Note: the PDK is modified. The flow below ran on IHP SG13G2 with a modified .lib file, in which the cells' delays, pin capacitances and power were randomly rescaled. The results are therefore not those of the original IHP SG13G2. The other PDK files (.lef, .gds, wire RC) are unchanged.

**src/rtl/disc_rasterizer.sv**
```systemverilog
// disc_rasterizer: scan-converts one projected particle (center, radius,
// depth) into a filled, screen-clipped disc. The output is a single register
// stage with valid/ready backpressure.
module disc_rasterizer #(
   parameter int WIDTH      = 320,
   parameter int HEIGHT     = 180,
   parameter int MAX_RADIUS = 31,
   parameter int RADIUS_W   = 8,
   parameter int DEPTH_W    = 16,
   parameter int ADDR_W     = $clog2(WIDTH*HEIGHT)
) (
   input  logic                clk_in,
   input  logic                rst_n_in,
   input  logic                data_valid_in,
   output logic                ready_out,
   input  logic [10:0]         hcount_in,
   input  logic [9:0]          vcount_in,
   input  logic [RADIUS_W-1:0] radius_in,
   input  logic [DEPTH_W-1:0]  depth_in,
   output logic                pixel_valid_out,
   input  logic                pixel_ready_in,
   output logic [10:0]         hcount_out,
   output logic [9:0]          vcount_out,
   output logic [ADDR_W-1:0]   addr_out,
   output logic [DEPTH_W-1:0]  depth_out,
   output logic                done_out
);

   localparam int SQ_W = 2*RADIUS_W + 1;

   typedef enum logic [1:0] {
      IDLE  = 2'd0,
      SCAN  = 2'd1,
      DRAIN = 2'd2,
      DONE  = 2'd3
   } state_t;

   state_t                state_q, state_d;
   logic [10:0]           cx_q, cx_d;
   logic [9:0]            cy_q, cy_d;
   logic [RADIUS_W-1:0]   r_q, r_d;
   logic [DEPTH_W-1:0]    dep_q, dep_d;
   logic signed [12:0]    dx_q, dx_d;
   logic signed [12:0]    dy_q, dy_d;
   logic                  pv_q, pv_d;
   logic [10:0]           hc_q, hc_d;
   logic [9:0]            vc_q, vc_d;
   logic [ADDR_W-1:0]     addr_q, addr_d;
   logic [DEPTH_W-1:0]    pdep_q, pdep_d;
   logic                  done_q, done_d;

   logic [12:0]           adx_s, ady_s;
   logic [SQ_W-1:0]       adx_w_s, ady_w_s, r_w_s;
   logic [SQ_W-1:0]       dist_s, rsq_s;
   logic signed [12:0]    px_s, py_s;
   logic signed [12:0]    r_s13_s, neg_r_s;
   logic [RADIUS_W-1:0]   r_new_s;
   logic                  in_disc_s, on_screen_s, emit_s, stall_s, last_s;
   logic [ADDR_W-1:0]     addr_s;

   // Candidate evaluation: disc membership, screen clipping and address
   always_comb begin
      adx_s       = dx_q[12] ? 13'(13'sd0 - dx_q) : 13'(dx_q);
      ady_s       = dy_q[12] ? 13'(13'sd0 - dy_q) : 13'(dy_q);
      adx_w_s     = SQ_W'(adx_s[RADIUS_W-1:0]);
      ady_w_s     = SQ_W'(ady_s[RADIUS_W-1:0]);
      r_w_s       = SQ_W'(r_q);
      dist_s      = adx_w_s * adx_w_s + ady_w_s * ady_w_s;
      rsq_s       = r_w_s * r_w_s;
      in_disc_s   = (dist_s <= rsq_s);
      px_s        = $signed({2'b00, cx_q}) + dx_q;
      py_s        = $signed({3'b000, cy_q}) + dy_q;
      on_screen_s = !px_s[12] && (px_s < $signed(13'(WIDTH))) &&
                    !py_s[12] && (py_s < $signed(13'(HEIGHT)));
      emit_s      = in_disc_s && on_screen_s;
      addr_s      = ADDR_W'(py_s[9:0]) * ADDR_W'(WIDTH) + ADDR_W'(px_s[10:0]);
      r_s13_s     = $signed(13'(r_q));
      neg_r_s     = 13'sd0 - r_s13_s;
      last_s      = (dx_q == r_s13_s) && (dy_q == r_s13_s);
      stall_s     = pv_q && !pixel_ready_in;
      r_new_s     = (radius_in > RADIUS_W'(MAX_RADIUS)) ? RADIUS_W'(MAX_RADIUS) : radius_in;
   end

   // Next-state logic: descriptor latch, row-major iterator and output stage
   always_comb begin
      state_d = state_q;
      cx_d    = cx_q;
      cy_d    = cy_q;
      r_d     = r_q;
      dep_d   = dep_q;
      dx_d    = dx_q;
      dy_d    = dy_q;
      pv_d    = pv_q;
      hc_d    = hc_q;
      vc_d    = vc_q;
      addr_d  = addr_q;
      pdep_d  = pdep_q;
      done_d  = 1'b0;
      case (state_q)
         IDLE: begin
            pv_d = 1'b0;
            if (data_valid_in) begin
               cx_d    = hcount_in;
               cy_d    = vcount_in;
               r_d     = r_new_s;
               dep_d   = depth_in;
               dx_d    = 13'sd0 - $signed(13'(r_new_s));
               dy_d    = 13'sd0 - $signed(13'(r_new_s));
               state_d = SCAN;
            end else begin
               state_d = IDLE;
            end
         end
         SCAN: begin
            if (!stall_s) begin
               pv_d = emit_s;
               if (emit_s) begin
                  hc_d   = px_s[10:0];
                  vc_d   = py_s[9:0];
                  addr_d = addr_s;
                  pdep_d = dep_q;
               end else begin
                  hc_d = hc_q;
               end
               if (dx_q == r_s13_s) begin
                  dx_d = neg_r_s;
                  dy_d = dy_q + 13'sd1;
               end else begin
                  dx_d = dx_q + 13'sd1;
               end
               if (last_s) begin
                  state_d = DRAIN;
               end else begin
                  state_d = SCAN;
               end
            end else begin
               state_d = SCAN;
            end
         end
         DRAIN: begin
            // Leave once the final beat (if any) has been taken downstream
            if (!stall_s) begin
               pv_d    = 1'b0;
               done_d  = 1'b1;
               state_d = DONE;
            end else begin
               state_d = DRAIN;
            end
         end
         DONE: begin
            state_d = IDLE;
         end
         default: begin
            pv_d    = 1'b0;
            state_d = IDLE;
         end
      endcase
   end

   // State and output registers; async reset discards any particle in flight
   always_ff @(posedge clk_in or negedge rst_n_in) begin
      if (!rst_n_in) begin
         state_q <= IDLE;
         cx_q    <= 11'd0;
         cy_q    <= 10'd0;
         r_q     <= '0;
         dep_q   <= '0;
         dx_q    <= 13'sd0;
         dy_q    <= 13'sd0;
         pv_q    <= 1'b0;
         hc_q    <= 11'd0;
         vc_q    <= 10'd0;
         addr_q  <= '0;
         pdep_q  <= '0;
         done_q  <= 1'b0;
      end else begin
         state_q <= state_d;
         cx_q    <= cx_d;
         cy_q    <= cy_d;
         r_q     <= r_d;
         dep_q   <= dep_d;
         dx_q    <= dx_d;
         dy_q    <= dy_d;
         pv_q    <= pv_d;
         hc_q    <= hc_d;
         vc_q    <= vc_d;
         addr_q  <= addr_d;
         pdep_q  <= pdep_d;
         done_q  <= done_d;
      end
   end

   assign ready_out       = (state_q == IDLE);
   assign pixel_valid_out = pv_q;
   assign hcount_out      = hc_q;
   assign vcount_out      = vc_q;
   assign addr_out        = addr_q;
   assign depth_out       = pdep_q;
   assign done_out        = done_q;

endmodule
```
**config.mk**
```make
export PLATFORM = ihp-sg13g2
export DESIGN_NAME = disc_rasterizer
export DESIGN_NICKNAME = d
export VERILOG_FILES = /design/src/rtl/disc_rasterizer.sv
export SDC_FILE = /design/constraint.sdc
export NUM_CORES = 1
export LEC_CHECK = 0
export CAP_MARGIN = 5
export CORE_MARGIN = 22
export CORE_UTILIZATION = 35
export DETAILED_ROUTE_END_ITERATION = 16
export DONT_BUFFER_PORTS = 1
export HOLD_SLACK_MARGIN = 0.1
export LIB_FILES = /design/modified/sg13g2_stdcell_typ_1p20V_25C.lib
export PLACE_DENSITY_LB_ADDON = 0.1
export SLEW_MARGIN = 30
export SYNTH_ARGS = -nofsm -noshare
export SYNTH_HDL_FRONTEND = slang
export SYNTH_SLANG_ARGS = --single-unit
```
**constraint.sdc**
```tcl
create_clock -name clk_in -period 6 [get_ports clk_in]
set_input_delay 0.9 -clock clk_in [delete_from_list [all_inputs] [get_ports clk_in]]
set_output_delay 0.9 -clock clk_in [all_outputs]
set_load 0.05 [all_outputs]
```
**ihp-sg13g2_excerpts/config.mk**
```make
# Some lines of ihp-sg13g2/config.mk
# A value set with ?= is a default, which the design's own settings replace.
export DONT_USE_CELLS += \
sg13g2_lgcp_1 \
sg13g2_sighold \
sg13g2_slgcp_1 \
sg13g2_dfrbp_2
export CORE_MARGIN ?= 17.5
export PLACE_DENSITY ?= 0.65
export MIN_ROUTING_LAYER    ?= Metal2
export MAX_ROUTING_LAYER    ?= Metal5
```
**ihp-sg13g2_excerpts/tech.lef**
```lef
# Some lines of ihp-sg13g2/lef/sg13g2_tech.lef
LAYER Metal1
  TYPE ROUTING ;
  DIRECTION HORIZONTAL ;
  PITCH 0.42 ;
  WIDTH 0.16 ;
END Metal1
LAYER Metal2
  TYPE ROUTING ;
  DIRECTION VERTICAL ;
  PITCH 0.48 ;
  WIDTH 0.20 ;
END Metal2
LAYER Metal3
  TYPE ROUTING ;
  DIRECTION HORIZONTAL ;
  PITCH 0.42 ;
  WIDTH 0.20 ;
END Metal3
LAYER Metal4
  TYPE ROUTING ;
  DIRECTION VERTICAL ;
  PITCH 0.48 ;
  WIDTH 0.20 ;
END Metal4
LAYER Metal5
  TYPE ROUTING ;
  DIRECTION HORIZONTAL ;
  PITCH 0.42 ;
  WIDTH 0.20 ;
END Metal5
# Some lines of ihp-sg13g2/lef/sg13g2_stdcell.lef
SITE CoreSite
  CLASS CORE ;
  SIZE 0.48 BY 3.78 ;
END CoreSite
```
**ihp-sg13g2_excerpts/setRC.tcl**
```tcl
# Some lines of ihp-sg13g2/setRC.tcl
# Resistance in kohm and capacitance in pF, per um of wire. Final timing uses extracted values instead.
set_layer_rc -layer Metal2 -resistance 2.53519E-03 -capacitance 1.69121E-04
set_layer_rc -layer Metal3 -resistance 1.54329E-03 -capacitance 1.82832E-04
set_layer_rc -layer Metal4 -resistance 6.31424E-04 -capacitance 1.66454E-04
set_layer_rc -layer Metal5 -resistance 6.84051E-04 -capacitance 8.57431E-05
set_wire_rc -signal -resistance 2.07259E-03 -capacitance 1.73072E-04
set_wire_rc -clock -resistance 2.48603E-03 -capacitance 1.44812E-04
```
**ihp-sg13g2_excerpts/modified/cells.lib**
```liberty
/* Modified .lib (not the original IHP SG13G2 values) */
/* Excerpt of the modified library that the flow read. Cells: for some kinds of gate, the type with
   the most total area after synthesis of run 1. It also covers part of the worst setup path after
   synthesis of run 1. Some of that path's arcs have their delay table, with only the index points
   near the path's slews and loads. Of an arc's conditions, only those that set its delay on the
   path are kept. The other tables are samples, cut to their first index points. Everything else is
   left out. */
/* /design/modified/sg13g2_stdcell_typ_1p20V_25C.lib (modified) */
library (sg13g2_stdcell_typ_1p20V_25C) {
  delay_model : table_lookup;
  capacitive_load_unit (1,pf);
  leakage_power_unit : "1pW";
  time_unit : "1ns";
  voltage_unit : "1V";
  nom_voltage : 1.2;
  power_lut_template (POWER_7x7ds1) {
    variable_1 : input_transition_time;
    variable_2 : total_output_net_capacitance;
  }
  lu_table_template (TIMING_DELAY_7x7ds1) {
    variable_1 : input_net_transition;
    variable_2 : total_output_net_capacitance;
  }
  power_lut_template (passive_POWER_7x1ds1) {
    variable_1 : input_transition_time;
  }
  cell (sg13g2_a21o_1) {
    area : 12.7008;
    pin (X) {
      direction : "output";
      function : "((A1*A2)+B1)";
      timing () {
        related_pin : "A1";
        timing_sense : positive_unate;
        timing_type : combinational;
        when : "!B1";
        cell_fall (TIMING_DELAY_7x7ds1) {
          index_1 ("0.0966, 0.174");
          index_2 ("0.001, 0.0234");
          values ( \
            "0.232856, 0.355699", \
            "0.271226, 0.397435" \
          );
        }
      }
    }
    pin (A1) {
      direction : "input";
      capacitance : 0.00274476;
    }
    pin (A2) {
      direction : "input";
      capacitance : 0.00283541;
    }
    pin (B1) {
      direction : "input";
      capacitance : 0.00265795;
    }
  }
  cell (sg13g2_a21oi_1) {
    area : 9.072;
    cell_leakage_power : 258.718;
    pin (Y) {
      direction : "output";
      function : "!((A1*A2)+B1)";
    }
    pin (A1) {
      direction : "input";
      capacitance : 0.00304406;
    }
    pin (A2) {
      direction : "input";
      capacitance : 0.00307998;
    }
    pin (B1) {
      direction : "input";
      capacitance : 0.00290707;
    }
  }
  cell (sg13g2_and2_1) {
    area : 9.072;
    cell_leakage_power : 243.57;
    pin (X) {
      direction : "output";
      function : "(A*B)";
      timing () {
        related_pin : "A";
        timing_sense : positive_unate;
        timing_type : combinational;
        cell_rise (TIMING_DELAY_7x7ds1) {
          index_1 ("0.0186, 0.0966");
          index_2 ("0.001, 0.0234");
          values ( \
            "0.0709383, 0.144538", \
            "0.105381, 0.180022" \
          );
        }
      }
    }
    pin (A) {
      direction : "input";
      capacitance : 0.00188149;
    }
    pin (B) {
      direction : "input";
      capacitance : 0.00187673;
    }
  }
  cell (sg13g2_buf_1) {
    area : 7.2576;
    cell_leakage_power : 131.277;
    pin (X) {
      direction : "output";
      function : "A";
    }
    pin (A) {
      direction : "input";
      capacitance : 0.00199178;
    }
  }
  cell (sg13g2_buf_8) {
    area : 23.5872;
    pin (X) {
      direction : "output";
      function : "A";
      timing () {
        related_pin : "A";
        timing_sense : positive_unate;
        timing_type : combinational;
        cell_rise (TIMING_DELAY_7x7ds1) {
          index_1 ("0.0186, 0.0966, 0.174, 0.3294, 0.6408");
          index_2 ("0.001, 0.1872");
          values ( \
            "0.079336, 0.18277", \
            "0.133023, 0.238127", \
            "0.167952, 0.275844", \
            "0.218458, 0.332688", \
            "0.288095, 0.415894" \
          );
        }
      }
    }
    pin (A) {
      direction : "input";
      capacitance : 0.00753789;
    }
  }
  cell (sg13g2_dfrbpq_1) {
    area : 48.9888;
    cell_leakage_power : 597.304;
    pin (Q) {
      direction : "output";
      function : "IQ";
      timing () {
        related_pin : "CLK";
        timing_sense : non_unate;
        timing_type : rising_edge;
        cell_rise (TIMING_DELAY_7x7ds1) {
          index_1 ("0.0186, 0.0966");
          index_2 ("0.001, 0.0234");
          values ( \
            "0.19539, 0.276945", \
            "0.242354, 0.324627" \
          );
        }
      }
    }
    pin (CLK) {
      direction : "input";
      capacitance : 0.00232653;
      internal_power () {
        rise_power (passive_POWER_7x1ds1) {
          index_1 ("0.0186, 0.0966");
          values ( \
            "0.00972118, 0.00938124" \
          );
        }
      }
    }
    pin (D) {
      direction : "input";
      capacitance : 0.00119248;
    }
    pin (RESET_B) {
      direction : "input";
      capacitance : 0.00427279;
    }
    ff (IQ,IQN) {
      clear : "RESET_B'";
      clocked_on : "CLK";
      next_state : "D";
    }
  }
  cell (sg13g2_inv_1) {
    area : 5.4432;
    cell_leakage_power : 95.7649;
    pin (Y) {
      direction : "output";
      function : "!(A)";
      timing () {
        related_pin : "A";
        timing_sense : negative_unate;
        timing_type : combinational;
        cell_rise (TIMING_DELAY_7x7ds1) {
          index_1 ("0.0186, 0.0966, 0.174");
          index_2 ("0.001, 0.0234, 0.039");
          values ( \
            "0.0259115, 0.10697, 0.161453", \
            "0.0501901, 0.160498, 0.217151", \
            "0.0623187, 0.202898, 0.266159" \
          );
        }
      }
    }
    pin (A) {
      direction : "input";
      capacitance : 0.00266673;
    }
  }
  cell (sg13g2_mux2_1) {
    area : 18.144;
    cell_leakage_power : 522.239;
    pin (X) {
      direction : "output";
      function : "(!S*A0)+(S*A1)";
      timing () {
        related_pin : "S";
        timing_sense : negative_unate;
        timing_type : combinational;
        when : "(A0 * !A1)";
        cell_fall (TIMING_DELAY_7x7ds1) {
          index_1 ("0.0186, 0.0966, 0.174");
          index_2 ("0.001, 0.0234");
          values ( \
            "0.270284, 0.399134", \
            "0.335384, 0.464094", \
            "0.376869, 0.505348" \
          );
        }
      }
      internal_power () {
        related_pin : "S";
        rise_power (POWER_7x7ds1) {
          index_1 ("0.0186, 0.0966, 0.174");
          index_2 ("0.001, 0.0234, 0.039");
          values ( \
            "0.00989368, 0.0103085, 0.0103385", \
            "0.00979412, 0.0101879, 0.0102516", \
            "0.00976011, 0.0100768, 0.0101439" \
          );
        }
      }
    }
    pin (A0) {
      direction : "input";
      capacitance : 0.00233566;
    }
    pin (A1) {
      direction : "input";
      capacitance : 0.00242307;
    }
    pin (S) {
      direction : "input";
      capacitance : 0.00424226;
    }
  }
  cell (sg13g2_nand2_1) {
    area : 7.2576;
    cell_leakage_power : 166.553;
    pin (Y) {
      direction : "output";
      function : "!(A*B)";
    }
    pin (A) {
      direction : "input";
      capacitance : 0.00230874;
    }
    pin (B) {
      direction : "input";
      capacitance : 0.0023825;
    }
  }
  cell (sg13g2_nand2_2) {
    area : 10.8864;
    pin (Y) {
      direction : "output";
      function : "!(A*B)";
      timing () {
        related_pin : "B";
        timing_sense : negative_unate;
        timing_type : combinational;
        cell_fall (TIMING_DELAY_7x7ds1) {
          index_1 ("0.174, 0.3294");
          index_2 ("0.001, 0.0468");
          values ( \
            "0.125893, 0.359031", \
            "0.155639, 0.451232" \
          );
        }
      }
    }
    pin (A) {
      direction : "input";
      capacitance : 0.0044733;
    }
    pin (B) {
      direction : "input";
      capacitance : 0.0045705;
    }
  }
  cell (sg13g2_nor2_1) {
    area : 7.2576;
    cell_leakage_power : 179.944;
    pin (Y) {
      direction : "output";
      function : "!(A+B)";
      timing () {
        related_pin : "A";
        timing_sense : negative_unate;
        timing_type : combinational;
        cell_rise (TIMING_DELAY_7x7ds1) {
          index_1 ("0.0186, 0.0966");
          index_2 ("0.001, 0.0234");
          values ( \
            "0.0494985, 0.204042", \
            "0.0774205, 0.240767" \
          );
        }
      }
    }
    pin (A) {
      direction : "input";
      capacitance : 0.00273661;
    }
    pin (B) {
      direction : "input";
      capacitance : 0.00262715;
    }
  }
  cell (sg13g2_o21ai_1) {
    area : 9.072;
    cell_leakage_power : 148.169;
    pin (Y) {
      direction : "output";
      function : "!((A1+A2)*B1)";
      timing () {
        related_pin : "A1";
        timing_sense : negative_unate;
        timing_type : combinational;
        cell_rise (TIMING_DELAY_7x7ds1) {
          index_1 ("0.0186, 0.0966, 0.174");
          index_2 ("0.001, 0.0234, 0.039");
          values ( \
            "0.12232, 0.409237, 0.605701", \
            "0.174487, 0.468539, 0.66552", \
            "0.208408, 0.51929, 0.716992" \
          );
        }
      }
    }
    pin (A1) {
      direction : "input";
      capacitance : 0.00340527;
    }
    pin (A2) {
      direction : "input";
      capacitance : 0.00337401;
    }
    pin (B1) {
      direction : "input";
      capacitance : 0.00324173;
    }
  }
  cell (sg13g2_or2_1) {
    area : 9.072;
    cell_leakage_power : 196.47;
    pin (X) {
      direction : "output";
      function : "(A+B)";
      timing () {
        related_pin : "A";
        timing_sense : positive_unate;
        timing_type : combinational;
        cell_rise (TIMING_DELAY_7x7ds1) {
          index_1 ("0.0186, 0.0966, 0.174");
          index_2 ("0.001, 0.0234");
          values ( \
            "0.064258, 0.139469", \
            "0.106625, 0.182432", \
            "0.133947, 0.210745" \
          );
        }
      }
    }
    pin (A) {
      direction : "input";
      capacitance : 0.00167875;
    }
    pin (B) {
      direction : "input";
      capacitance : 0.00156204;
    }
  }
  cell (sg13g2_xnor2_1) {
    area : 14.5152;
    cell_leakage_power : 245.406;
    pin (Y) {
      direction : "output";
      function : "!(A^B)";
      internal_power () {
        related_pin : "B";
        rise_power (POWER_7x7ds1) {
          index_1 ("0.0186, 0.0966, 0.174");
          index_2 ("0.001, 0.0234, 0.039");
          values ( \
            "0.00628418, 0.00625806, 0.00611549", \
            "0.0060178, 0.00614234, 0.00611208", \
            "0.00602221, 0.00615336, 0.00610992" \
          );
        }
      }
    }
    pin (A) {
      direction : "input";
      capacitance : 0.00399147;
    }
    pin (B) {
      direction : "input";
      capacitance : 0.0036127;
    }
  }
  cell (sg13g2_xor2_1) {
    area : 14.5152;
    pin (X) {
      direction : "output";
      function : "(A^B)";
      timing () {
        related_pin : "B";
        timing_sense : non_unate;
        timing_type : combinational;
        cell_fall (TIMING_DELAY_7x7ds1) {
          index_1 ("0.0966, 0.174, 0.3294");
          index_2 ("0.001, 0.0234");
          values ( \
            "0.0766221, 0.197266", \
            "0.0971523, 0.2388", \
            "0.125509, 0.30433" \
          );
        }
      }
    }
    pin (A) {
      direction : "input";
      capacitance : 0.00407914;
    }
    pin (B) {
      direction : "input";
      capacitance : 0.00364628;
    }
  }
}
```
(results with the modified .lib)
**Word-level counts from Yosys, hierarchy flattened**

Cells that the tools add are included.

- Word-level logic and storage cells: 78
- Output and inout bits: 56
- Flip-flop bits (word level): 128

- Mux-type cells: 20
- Multipliers: 4
- Bitwise operators: 1
- Magnitude comparators: 4
- Eq/ne operators: 9
- Reduce and logical (&&, ||, !) cells: 17
- Add/sub/neg operators: 10

Operators with widths:

| kind | count |
|---|---|
| $mux 13 | 5 |
| $pmux 13 s2 | 2 |
| $mul 8x8->16 | 3 |
| $add 13x2->13 const B | 2 |
| $eq 13x9->1 | 2 |
| $mux 8 | 3 |
| $sub 1x8->9 const A | 2 |
| $add 16x16->17 | 1 |
| $le 17x16->1 | 1 |
| $add 16x11->16 | 1 |
| $sub 1x8->8 const A | 2 |
| $add 11x13->13 | 1 |
| $add 12x13->13 | 1 |
| $lt 13x10->1 const B | 1 |
| $lt 13x9->1 const B | 1 |
| $mul 10x3->10 const B | 1 |
| $reduce_and 3->1 | 3 |
| $gt 8x5->1 const B | 1 |
| $ne 2x2->1 const B | 4 |
| $pmux 2 s4 | 1 |
| $logic_and 1x1->1 | 6 |
| $mux 1 | 6 |
| $eq 2x2->1 const B | 2 |
| $mux 2 | 2 |
| other kinds (9) | 11 |

**Depth between registers and ports, before layout**

Gate-level depths: netlist of run 1.

- Word-level depth: 8
- Mapped depth: 26
- Gate-level depth less buffers: 17

**Worst setup path after synthesis of run 1**

No wires, ideal clock.

- Path type: register to register
- Start point: register dy_q[1]
- End point: register hc_q[0], in the netlist hcount_out[0]
- Library setup time: 171 ps
- Stages on the path, launching flop included: 24
- Path slack: 946 ps
- Buffers on the path: 6
- Arrival time: 4,883 ps
- Path through: dfrbpq_1 -> buf_8 -> nand2b_1 -> buf_2 -> a21oi_1 -> a221oi_1 -> xor2_1 -> buf_2 -> xnor2_1 -> a21oi_1 -> nand2_1 -> a21o_1 -> a221oi_1 -> xor2_1 -> a21o_1 -> buf_4 -> o21ai_1 -> a21oi_1 -> a221oi_1 -> nand2_2 -> a221oi_1 -> buf_8 -> buf_16 -> mux2_1

- Cells in the longest elaborated chain, start to end: 7
- Elaborated cells between the ends (all ways): 12
- Those cells by class: add/sub (3); mul (1); order compare (2); mux (1); reduce/logical (5)

Ends and longest elaborated chain:

| element | line | text |
|---|---|---|
| start: declaration | 44 | `logic signed [12:0] dy_q, dy_d;` |
| start signal: assignment | 183 | `dy_q <= dy_d;` |
| $sub 1x8->8 | 64 | `ady_s = dy_q[12] ? 13'(13'sd0 - dy_q) : 13'(dy_q);` |
| $mux 8 | 64 |  |
| $mul 8x8->16 | 68 | `dist_s = adx_w_s * adx_w_s + ady_w_s * ady_w_s;` |
| $add 16x16->17 | 68 |  |
| $le 17x16->1 | 70 | `in_disc_s = (dist_s <= rsq_s);` |
| $logic_and 1x1->1 (*) | 75 | `emit_s = in_disc_s && on_screen_s;` |
| $reduce_and 3->1 (no line) (*) | n/a |  |
| end signal: assignment | 171 | `hc_q <= 11'd0;` |
| end signal: assignment | 185 | `hc_q <= hc_d;` |
| end: declaration | 46 | `logic [10:0] hc_q, hc_d;` |

Every way passes the cells marked *; elsewhere a longest branch is shown, timed or not.
A chain may end at the register's enable or synchronous reset.

**Final worst setup path of run 1**

- Start point: register dy_q[0]
- End point: register addr_q[6], in the netlist addr_out[6]

- Cells in the longest elaborated chain, start to end: 7
- Elaborated cells between the ends (all ways): 14
- Those cells by class: add/sub (4); mul (2); order compare (2); mux (1); reduce/logical (5)

Ends and longest elaborated chain:

| element | line | text |
|---|---|---|
| $sub 1x8->8 | 64 |  |
| $mux 8 | 64 |  |
| $mul 8x8->16 | 68 |  |
| $add 16x16->17 | 68 |  |
| $le 17x16->1 | 70 |  |
| $logic_and 1x1->1 | 75 |  |
| $reduce_and 3->1 (no line) | n/a |  |
| end signal: assignment | 187 | `addr_q <= addr_d;` |
| end: declaration | 48 | `logic [ADDR_W-1:0] addr_q, addr_d;` |

Parallel ways exist; a longest one is shown, timed or not.

**Cells and area after synthesis of run 1, for the excerpt's cell types**

Instances and area:

| cell type | count | total area (um^2) |
|---|---|---|
| dfrbpq_1 | 119 | 5,829.7 |
| xnor2_1 | 143 | 2,075.7 |
| mux2_1 | 101 | 1,832.5 |
| o21ai_1 | 186 | 1,687.4 |
| nor2_1 | 188 | 1,364.4 |
| buf_1 | 184 | 1,335.4 |
| a21oi_1 | 146 | 1,324.5 |
| nand2_1 | 173 | 1,255.6 |
| xor2_1 | 65 | 943.5 |
| buf_8 | 22 | 518.9 |
| a21o_1 | 39 | 495.3 |
| and2_1 | 44 | 399.2 |
| inv_1 | 55 | 299.4 |
| or2_1 | 26 | 235.9 |
| nand2_2 | 2 | 21.8 |
| types not in the excerpt (20) | 477 | 5,281.6 |
| total | 1,970 | 24,900.7 |

**Slew, load and delay along the worst setup path after synthesis of run 1**

No wires, ideal clock.

- Path type: register to register
- Clock arrival at the launching flip-flop: 0.0000 ns

Arcs:

| cell type | arc | edge in and out | input transition (ns) | fanout | load capacitance (pF) | cell delay (ns) |
|---|---|---|---|---|---|---|
| dfrbpq_1 | CLK -> Q | rise -> rise | 0.0000 | 1 | 0.0077 | 0.2084 |
| buf_8 | A -> X | rise -> rise | 0.0534 | 7 | 0.0238 | 0.1161 |
| nand2b_1 | A_N -> Y | rise -> rise | 0.0382 | 1 | 0.0023 | 0.1147 |
| buf_2 | A -> X | rise -> rise | 0.0480 | 4 | 0.0129 | 0.1256 |
| a21oi_1 | A2 -> Y | rise -> fall | 0.0555 | 1 | 0.0030 | 0.1262 |
| a221oi_1 | A2 -> Y | fall -> rise | 0.0942 | 1 | 0.0037 | 0.3289 |
| xor2_1 | B -> X | rise -> rise | 0.2233 | 1 | 0.0023 | 0.1627 |
| buf_2 | A -> X | rise -> rise | 0.0675 | 4 | 0.0140 | 0.1414 |
| xnor2_1 | A -> Y | rise -> fall | 0.0594 | 3 | 0.0082 | 0.1067 |
| a21oi_1 | A1 -> Y | fall -> rise | 0.0786 | 4 | 0.0100 | 0.2330 |
| nand2_1 | B -> Y | rise -> fall | 0.2195 | 2 | 0.0058 | 0.1919 |
| a21o_1 | A2 -> X | fall -> fall | 0.1229 | 1 | 0.0030 | 0.2768 |
| a221oi_1 | B1 -> Y | fall -> rise | 0.0546 | 1 | 0.0037 | 0.2524 |
| xor2_1 | B -> X | rise -> fall | 0.2239 | 2 | 0.0057 | 0.1387 |
| a21o_1 | A1 -> X | fall -> fall | 0.0987 | 1 | 0.0031 | 0.2455 |
| buf_4 | A -> X | fall -> fall | 0.0544 | 4 | 0.0113 | 0.1233 |
| o21ai_1 | A1 -> Y | fall -> rise | 0.0357 | 2 | 0.0062 | 0.2014 |
| a21oi_1 | A2 -> Y | rise -> fall | 0.2116 | 1 | 0.0030 | 0.2074 |
| a221oi_1 | B1 -> Y | fall -> rise | 0.1170 | 1 | 0.0048 | 0.3090 |
| nand2_2 | B -> Y | rise -> fall | 0.2515 | 3 | 0.0090 | 0.1869 |
| a221oi_1 | B2 -> Y | fall -> rise | 0.1168 | 1 | 0.0077 | 0.3861 |
| buf_8 | A -> X | rise -> rise | 0.3217 | 10 | 0.0867 | 0.2684 |
| buf_16 | A -> X | rise -> rise | 0.0937 | 10 | 0.0428 | 0.1429 |
| mux2_1 | S -> X | rise -> fall | 0.0397 | 1 | 0.0012 | 0.2890 |

- Arrival time: 4.8834 ns
- Required time: 5.8291 ns
- Path slack: 0.9457 ns

(results with the modified .lib)
==> results of run 1 <==
## flip-flops by register name (all words and copies together) (netlist names)
register / count
dy_q: 13
done_out: 1
state_q: 2
vcount_out: 10
dep_q: 16
dx_q: 13
addr_out: 10
depth_out: 16
hcount_out: 11
cy_q: 10
cx_q: 11
pixel_valid_out: 1
r_q: 5
## metrics by stage
step / instance area (um2) / worst slack [ps] / utilization, %
after global placement: 25800 / -722.6 / 36.60
after global routing: 28220 / -662.0 / 40.04
after floorplan: 24900 / 945.7 / -
after detailed placement: 25800 / -887.6 / 36.61
final: 28220 / -72.92 / 40.04
after CTS: 27780 / -253.3 / 39.41
## worst register-to-register path: stages, from the launching register on
cell      delay, ps
dfrbpq_2        250
buf_8           120
buf_1           140
buf_8           150
or3_1           140
buf_2           200
nand2_1         150
a22oi_1         210
buf_4           270
a221oi_1        230
a21o_1          370
a22oi_1         260
xnor2_1         180
a221oi_1        450
nand3_1         380
a21oi_2         300
nand4_1         330
nor3_2          260
nand3_1         200
buf_2           180
a221oi_1        220
buf_4           310
buf_16          160
buf_16          120
mux2_1          300
## cell type report
type | instances | area, um2
Inverter | 56 | 308.4
Timing Repair Buffer | 511 | 4496
Multi-Input combinational cell | 1515 | 15990
Sequential cell | 119 | 5839
Fill cell | 4608 | 42270
Clock buffer | 58 | 1586
## cell families (layout without fill, tap and decap cells)
logic type / after synthesis / count (layout) / synth area share, %
multiplexers: 101 / 101 / 7.359
XOR/XNOR: 208 / 208 / 12.12
AND/OR/NAND/NOR: 734 / 734 / 25.23
AO/OA/AOI/OAI: 472 / 472 / 19.21
buffers and inverters: 336 / 625 / 12.66
flip-flops: 119 / 119 / 23.41
## cells in the mapped netlist (39+ instances only)
library cell and n:
a21o_1 39, a21oi_1 146, a221oi_1 42, a22oi_1 52, and2_1 44, buf_1 184, buf_2 49, dfrbpq_1 119
inv_1 55, mux2_1 101, nand2_1 173, nand2b_1 43, nand3_1 63, nor2_1 188, nor2b_1 43, nor3_1 59
o21ai_1 186, xnor2_1 143, xor2_1 65
## worst max-delay path by stage
| stage | start | cells after the start | end |
|---|---|---|---|
| after global placement | dy_q[1] | 23 | vcount_out[6] |
| after global routing | dy_q[0] | 23 | addr_out[15] |
| final | dy_q[0] | 24 | addr_out[6] |
| after floorplan | dy_q[1] | 23 | hcount_out[0] |
| after CTS | dy_q[0] | 21 | vcount_out[6] |
| after detailed placement | dy_q[1] | 23 | depth_out[15] |
## metal layers
layer	vias to the layer above	wire length (um)	global-route usage, %
Metal1	7314	-	-
Metal2	6728	34700	22.26
Metal3	404	31000	14.88
Metal4	2	2634	0.08356
Metal5	-	52	0.02461
## repair_timing
item / 4_1_cts / 5_1_grt
gates cloned: 0 / 0
pin swaps: 22 / 51
setup buffers: 22 / 34
resized for setup: 40 / 34
endpoints found under the setup margin: 48 / 47
==> flow_summary.toml, run 1 <==
[run_status]
outcome = "complete, but fails checks"
violations = "fanout limit, setup timing"

[floorplan]
fp.dieArea_um2 = 96560
start_util_pct = 35.33
coreArea_um2 = 70490
pin_count = 105
die_w_um = 310.7
rows = 70
die_h_um = 310.7
tap_cells = 0

[sta]
fmax_mhz = 164.7
setup_slack_ps = -72.92
setup_viol = 34
slew_headroom_pct = 62.63
holdWs_ps = 452.8
drv_fanout = 1
final-max-slew-violation-count = 0
final.setup.tns_ps = -1833
period_share_pct = 101.2
hold_viol = 0
finClkSkew_ps = 9.933
worstMarginPinSlew_ps = 937.0
rsz0062_at_grt = "yes"
min_period_ps = 6073

[finish]
final_common_cell = "buf_1"
nNetsFinal = 2301
area_growth_pct = 13.33
drive_above_1_share_pct = 8.544
final_cell_mix = "409 x buf_1, 187 x nor2_1, 186 x o21ai_1, 171 x nand2_1, 143 x xnor2_1"
final-instance-count-excl-fill = 2259
antenna_cells = 0

[min_path]
worstHoldStart = "dx_q[11]"
hp-class = "reg -> reg"
hold_end = "dx_q[11]"
whs_path_depth = 2

[setup_path]
r2r_cells = 24
crit_slowest_cell = "a221oi_1"
crit_buf_inv = 9
end_kind = "flip-flop"
crit_family = "compound AO/OA/AOI/OAI gates"
crit_required_ps = 6360
cp_max_fo = 8
crit_type = "reg -> reg"
critPathArrivalTime_ps = 6430
r2r_setup_slack_ps = -70
r2r-end = "addr_out[6]"
reg2reg_from = "dy_q[0]"
path_cells = "buf_8 -> buf_1 -> buf_8 -> or3_1 -> buf_2 -> nand2_1 -> a22oi_1 -> buf_4 -> a221oi_1 -> a21o_1 -> a22oi_1 -> xnor2_1 -> a221oi_1 -> nand3_1 -> a21oi_2 -> nand4_1 -> nor3_2 -> nand3_1 -> buf_2 -> a221oi_1 -> buf_4 -> buf_16 -> buf_16 -> mux2_1"
cp-start-kind = "flip-flop"
crit_top_cell = "a221oi_1"
crit_path_max_incr_delay_ps = 450

[routing]
drtIter0Drc = 888
drtAntennaViolNets = 0
drt_wl_total_mm = 68.39
first_pass_iters = 5
route.detailed.drc = 0
wire_per_inst_um = 30.28
avgViaCountPerCell = 6.396
num_vias = 14450

[clock_tree]
cts-root-buf = "buf_8"
cts.sinks = 119
htreeDepth = 5
path_clk_slew_ps = 40
cts_buffers = 49
cts_tree = "done"
clock_path_buffers = 3
clkLatencyLatePin_ps = 530
postCtsHoldBufs = 0

[place]
io_buffers = 0
place_hpwl_mm = 55.65
post-place-cells = 2145
gp_routability_congestion = 0.5419

[synthesis]
ys_warn_count = 1
synth_flop_cell = "dfrbpq_1"
syn_area_um2 = 24900
synth.yosys.seq_area_share_pct = 23.41
syn_nets = 2019
synth_cells = 1970
ys_seq_elements = 119
postSynthAreaPerCell_um2 = 12.64
synthTopCellsByArea = "dfrbpq_1 23%, xnor2_1 8.3%, mux2_1 7.4%, o21ai_1 6.8%, nor2_1 5.5%"
synth_area_leader_cell = "dfrbpq_1"
yosysUniqueCellTypes = 35
synth_top_area_share_pct = 23.41

[grt]
grt_max_degree = 120
antenna_found_initial = 0
grt-ovfl-total = 0
first_global_vias = 14430
grt_pass1_wl_mm = 102.9
track_usage_pct = 9.127

[job]
maxCapViolCount = 0
Power of run 1 is left out: the tool's default activity adds up to more than one toggle a clock period on the data nets, which glitch-free logic cannot reach.
==> run 2, diff against run 1 <==
Settings changed: CORE_MARGIN 22 to default, SKIP_LAST_GASP from default to 1.
(results with the modified .lib)
==> flow_summary.toml, run 2 (synthesized netlist as in run 1, its figures left out) <==
[sta]
final.setup.tns_ps = -6974
period_share_pct = 103.3
setup_viol = 42
hold_viol = 0
fmax_mhz = 161.3
worstMarginPinSlew_ps = 856.4
final-max-slew-violation-count = 0
setup_slack_ps = -199.6
drv_fanout = 1
slew_headroom_pct = 65.85
min_period_ps = 6200
finClkSkew_ps = 10.12
rsz0062_at_grt = "yes"

[min_path]
hp-class = "reg -> reg"
worstHoldStart = "dep_q[1]"

[routing]
drtAntennaViolNets = 0
avgViaCountPerCell = 6.363
num_vias = 14270
wire_per_inst_um = 29.25
first_pass_iters = 5
drtIter0Drc = 858
route.detailed.drc = 0
drt_wl_total_mm = 65.59

[setup_path]
cp-start-kind = "flip-flop"
reg2reg_from = "dy_q[2]"
crit_type = "reg -> reg"
crit_slowest_cell = "a221oi_1"
crit_path_max_incr_delay_ps = 550
critPathLaunch = "dy_q[2]"
crit_family = "compound AO/OA/AOI/OAI gates"
end_kind = "flip-flop"
critPathArrivalTime_ps = 6560
crit_buf_inv = 8
crit_required_ps = 6360
cp_max_fo = 8
crit_top_cell = "buf_2"

[floorplan]
die_h_um = 301.7
fp.dieArea_um2 = 91050
rows = 70
die_w_um = 301.7
tap_cells = 0
start_util_pct = 35.33
pin_count = 105
coreArea_um2 = 70490

[finish]
antenna_cells = 0
nNetsFinal = 2284
seq_area_um2 = 5831
drive_above_1_share_pct = 8.475
multiInputGateArea_um2 = 16000
area_growth_pct = 12.71
fillers = 4684
final_cell_mix = "392 x buf_1, 186 x o21ai_1, 183 x nor2_1, 170 x nand2_1, 143 x xnor2_1"
final_common_cell = "buf_1"

[run_status]
violations = "fanout limit, setup timing"
outcome = "complete, but fails checks"

[place]
gp_routability_congestion = 0.4672
place_hpwl_mm = 53.37
dp_slack_ps = -791.7
io_buffers = 0

[clock_tree]
cts_buffers = 49
cts-root-buf = "buf_8"
cts.sinks = 119
clock_path_buffers = 3
cts_tree = "done"
htreeDepth = 5
path_clk_slew_ps = 30
clkLatencyLatePin_ps = 530

[grt]
antenna_found_initial = 1
grt-ovfl-total = 0
grt_pass1_wl_mm = 98.40
grt_max_degree = 120
track_usage_pct = 9.254
first_global_vias = 14220

[job]
maxCapViolCount = 0
-- run 2: path summary, 6_finish.rpt --
kind | to | slack, ps | cells after the start
setup / recovery | depth_out[12] | -200 | 25
hold / removal | depth_out[1] | 470 | 1
setup reg to reg | depth_out[12] | -200 | 25
hold reg to reg | depth_out[1] | 470 | 1
max in group asynchronous | depth_out[0] | 5390 | 0
min in group asynchronous | cy_q[7] | 500 | 0
-- run 2: cell type report --
cell class                 count  area share [%]
inverter                      56           1.092
multi-input combinational   1515           56.99
sequential                   119           20.78
timing repair buffer         494           15.49
clock buffer                  58           5.650
-- run 2: worst reg2reg max path, stage delays in order (launching register included) --
cell and delay (ps):
dfrbpq_2 240, buf_8 120, buf_1 110, nor4_2 280, buf_2 270, nor2_1 80
a22oi_1 260, buf_2 250, o21ai_1 120, a22oi_1 240, nor2_1 100, nor2_2 120
a22oi_1 320, xnor2_1 210, a221oi_1 550, nand3_1 450, a21oi_2 380, nand4_1 350
nor3_2 180, nand3_1 150, buf_2 180, a221oi_1 190, buf_2 280, buf_16 170
buf_8 130, mux2_1 310
-- run 2: what timing repair did --
| action | 4_1_cts | 5_1_grt |
|---|---|---|
| resized for setup | 32 | 19 |
| hold buffers | 0 | 0 |
| setup buffers | 23 | 17 |
| endpoints found under the setup margin | 48 | 48 |
| pin swaps | 25 | 38 |
-- run 2: metrics by stage --
step           hold slack [ps]  std cells  cell area, um2  utilization (%)
2_1_floorplan            395.2       1970           24900                -
3_3_place_gp             438.1       2143           25740            36.52
3_5_place_dp             445.2       2145           25760            36.54
4_1_cts                  450.7       2226           27770            39.39
5_1_grt                  456.9       2242           28070            39.82
6_report                 467.5       2242           28070            39.82
-- run 2: per-layer routing --
layer	GRT usage, %	share of wire, %	wire length [um]
Metal4	0.07953	3.5	2319
Metal2	22.71	52	33820
Metal3	14.94	45	29360
Metal5	0	0.13	88
Power of run 2 is left out for the same reason.
==> run 3, diff against run 2 <==
Settings changed: HOLD_SLACK_MARGIN 0.1 to 0.02, REMOVE_ABC_BUFFERS from default to 1, SKIP_LAST_GASP 1 to default.
(results with the modified .lib)
==> flow_summary.toml, run 3 (synthesized netlist as in run 1, its figures left out) <==
[finish]
final_cell_mix = "380 x buf_1, 186 x o21ai_1, 185 x nor2_1, 172 x nand2_1, 143 x xnor2_1"
final_area_um2 = 27560
area_growth_pct = 10.68
drive_above_1_share_pct = 7.828
multiInputGateArea_um2 = 15980
fillers = 4675
final_common_cell = "buf_1"
seq_area_um2 = 5842
antenna_cells = 0
nNetsFinal = 2252

[sta]
final.setup.tns_ps = 0
slew_headroom_pct = 67.61
hold_viol = 0
holdWs_ps = 447.3
setup_viol = 0
min_period_ps = 5900
setup_slack_ps = 99.72
finClkSkew_ps = 6.597
worstMarginPinSlew_ps = 812.1
fmax_mhz = 169.5
period_share_pct = 98.34
rsz0062_at_grt = "yes"
drv_fanout = 1
final-max-slew-violation-count = 0

[setup_path]
critPathLaunch = "dy_q[1]"
crit_path_max_incr_delay_ps = 470
crit_end = "addr_out[15]"
crit_required_ps = 6350
r2r-end = "addr_out[15]"
crit_cells = 23
crit_type = "reg -> reg"
path_cells = "buf_4 -> buf_2 -> nand2_1 -> a21o_1 -> nand3_1 -> nand2b_1 -> a21o_1 -> a221oi_1 -> buf_2 -> xnor2_1 -> xnor2_1 -> xor2_1 -> xor2_1 -> xor2_1 -> o21ai_1 -> buf_2 -> a221oi_1 -> nand2_2 -> a221oi_1 -> buf_2 -> buf_16 -> buf_16 -> mux2_1"
crit_top_cell = "buf_2"
cp_max_fo = 8
cp-start-kind = "flip-flop"
crit_buf_inv = 7
r2r_cells = 23
crit_family = "compound AO/OA/AOI/OAI gates"
crit_slowest_cell = "a221oi_1"
reg2reg_from = "dy_q[1]"
end_kind = "flip-flop"
r2r_setup_slack_ps = 100
critPathArrivalTime_ps = 6250

[routing]
first_pass_iters = 4
wire_per_inst_um = 29.89
avgViaCountPerCell = 6.393
route.detailed.drc = 0
drtAntennaViolNets = 0
metal2_length_mm = 33.68
route.metal3.wl_mm = 30.01
drtIter0Drc = 993
num_vias = 14130
drt_wl_total_mm = 66.05
wl_metal4_mm = 2.357

[run_status]
violations = "fanout limit"
outcome = "complete, but fails checks"

[grt]
first_global_vias = 14040
antenna_found_initial = 0
grt_max_degree = 120
grt-ovfl-total = 0
grt_pass1_wl_mm = 99.16
track_usage_pct = 9.348

[floorplan]
pin_count = 105
start_util_pct = 35.33
die_h_um = 301.7
die_w_um = 301.7
coreArea_um2 = 70490
tap_cells = 0
rows = 70
fp.dieArea_um2 = 91050

[clock_tree]
htreeDepth = 5
clkLatencyLatePin_ps = 530
cts.sinks = 119
postCtsHoldBufs = 0
path_clk_slew_ps = 30
clock_path_buffers = 3
cts_buffers = 49
cts-root-buf = "buf_8"
cts_tree = "done"

[place]
dp_slack_ps = -350.5
place_hpwl_mm = 54.55
placed_cell_area_um2 = 25420
io_buffers = 0
gp_routability_congestion = 0.4747

[min_path]
hp-class = "reg -> reg"

[job]
maxCapViolCount = 0
==> run 3: cell types whose count changed in the layout (fill, tap and decap cells not counted), moves of 2 or more <==
cell | previous run | this run
dfrbpq_2 | 1 | 7
nand2_2 | 5 | 3
nor2_2 | 5 | 3
buf_8 | 51 | 48
a21oi_1 | 141 | 137
nor2_1 | 183 | 185
a21oi_2 | 12 | 16
dfrbpq_1 | 118 | 112
buf_16 | 24 | 19
buf_4 | 5 | 3
nand2_1 | 170 | 172
buf_2 | 80 | 70
buf_1 | 392 | 380
==> run 3: final cells by class <==
class / count / share of cell area, %
multi-input cells: 1515 / 57.99
flip-flops and latches: 119 / 21.20
repair buffers: 462 / 13.95
clock buffers: 58 / 5.753
inverters: 56 / 1.113
==> run 3: worst min path at each step <==
| stage | startpoint | end | slack, ps | cells after the start |
|---|---|---|---|---|
| global placement | dx_q[11] | dx_q[11] | 430 | 2 |
| global route | dx_q[11] | dx_q[11] | 470 | 2 |
| detailed placement | dx_q[11] | dx_q[11] | 440 | 2 |
| floorplan | dx_q[11] | dx_q[11] | 400 | 2 |
| finish | dx_q[11] | dx_q[11] | 450 | 2 |
| CTS | dx_q[11] | dx_q[11] | 450 | 2 |
==> run 3: worst min-delay path: cells and delay by family, from the launching register on <==
| family | cells | cell delay (ps) |
|---|---|---|
| DFF | 1 | 240 |
| and+or+nand+nor | 1 | 90 |
| AOI/OAI and AO/OA | 1 | 80 |
==> run 3: per-layer routing <==
metal / track usage (%) / share of wire (%) / vias to the layer above
Metal5: 0 / 0.0030 / -
Metal4: 0.2199 / 3.6 / 2
Metal3: 15.20 / 45 / 336
Metal2: 22.67 / 51 / 6588
Metal1: - / - / 7203
==> run 3: repair_timing <==
item / in CTS / in global routing
setup buffers: 11 / 24
setup endpoints to repair: 46 / 47
resized for setup: 10 / 41
pin swaps: 15 / 32
gates cloned: 0 / 0
==> run 3: stage by stage <==
step	utilization (%)	instances
6_report	39.10	2210
5_1_grt	39.10	2210
4_1_cts	38.50	2186
3_5_place_dp	36.07	2117
3_3_place_gp	36.07	2117
2_1_floorplan	-	1690
Power of run 3 is left out for the same reason.
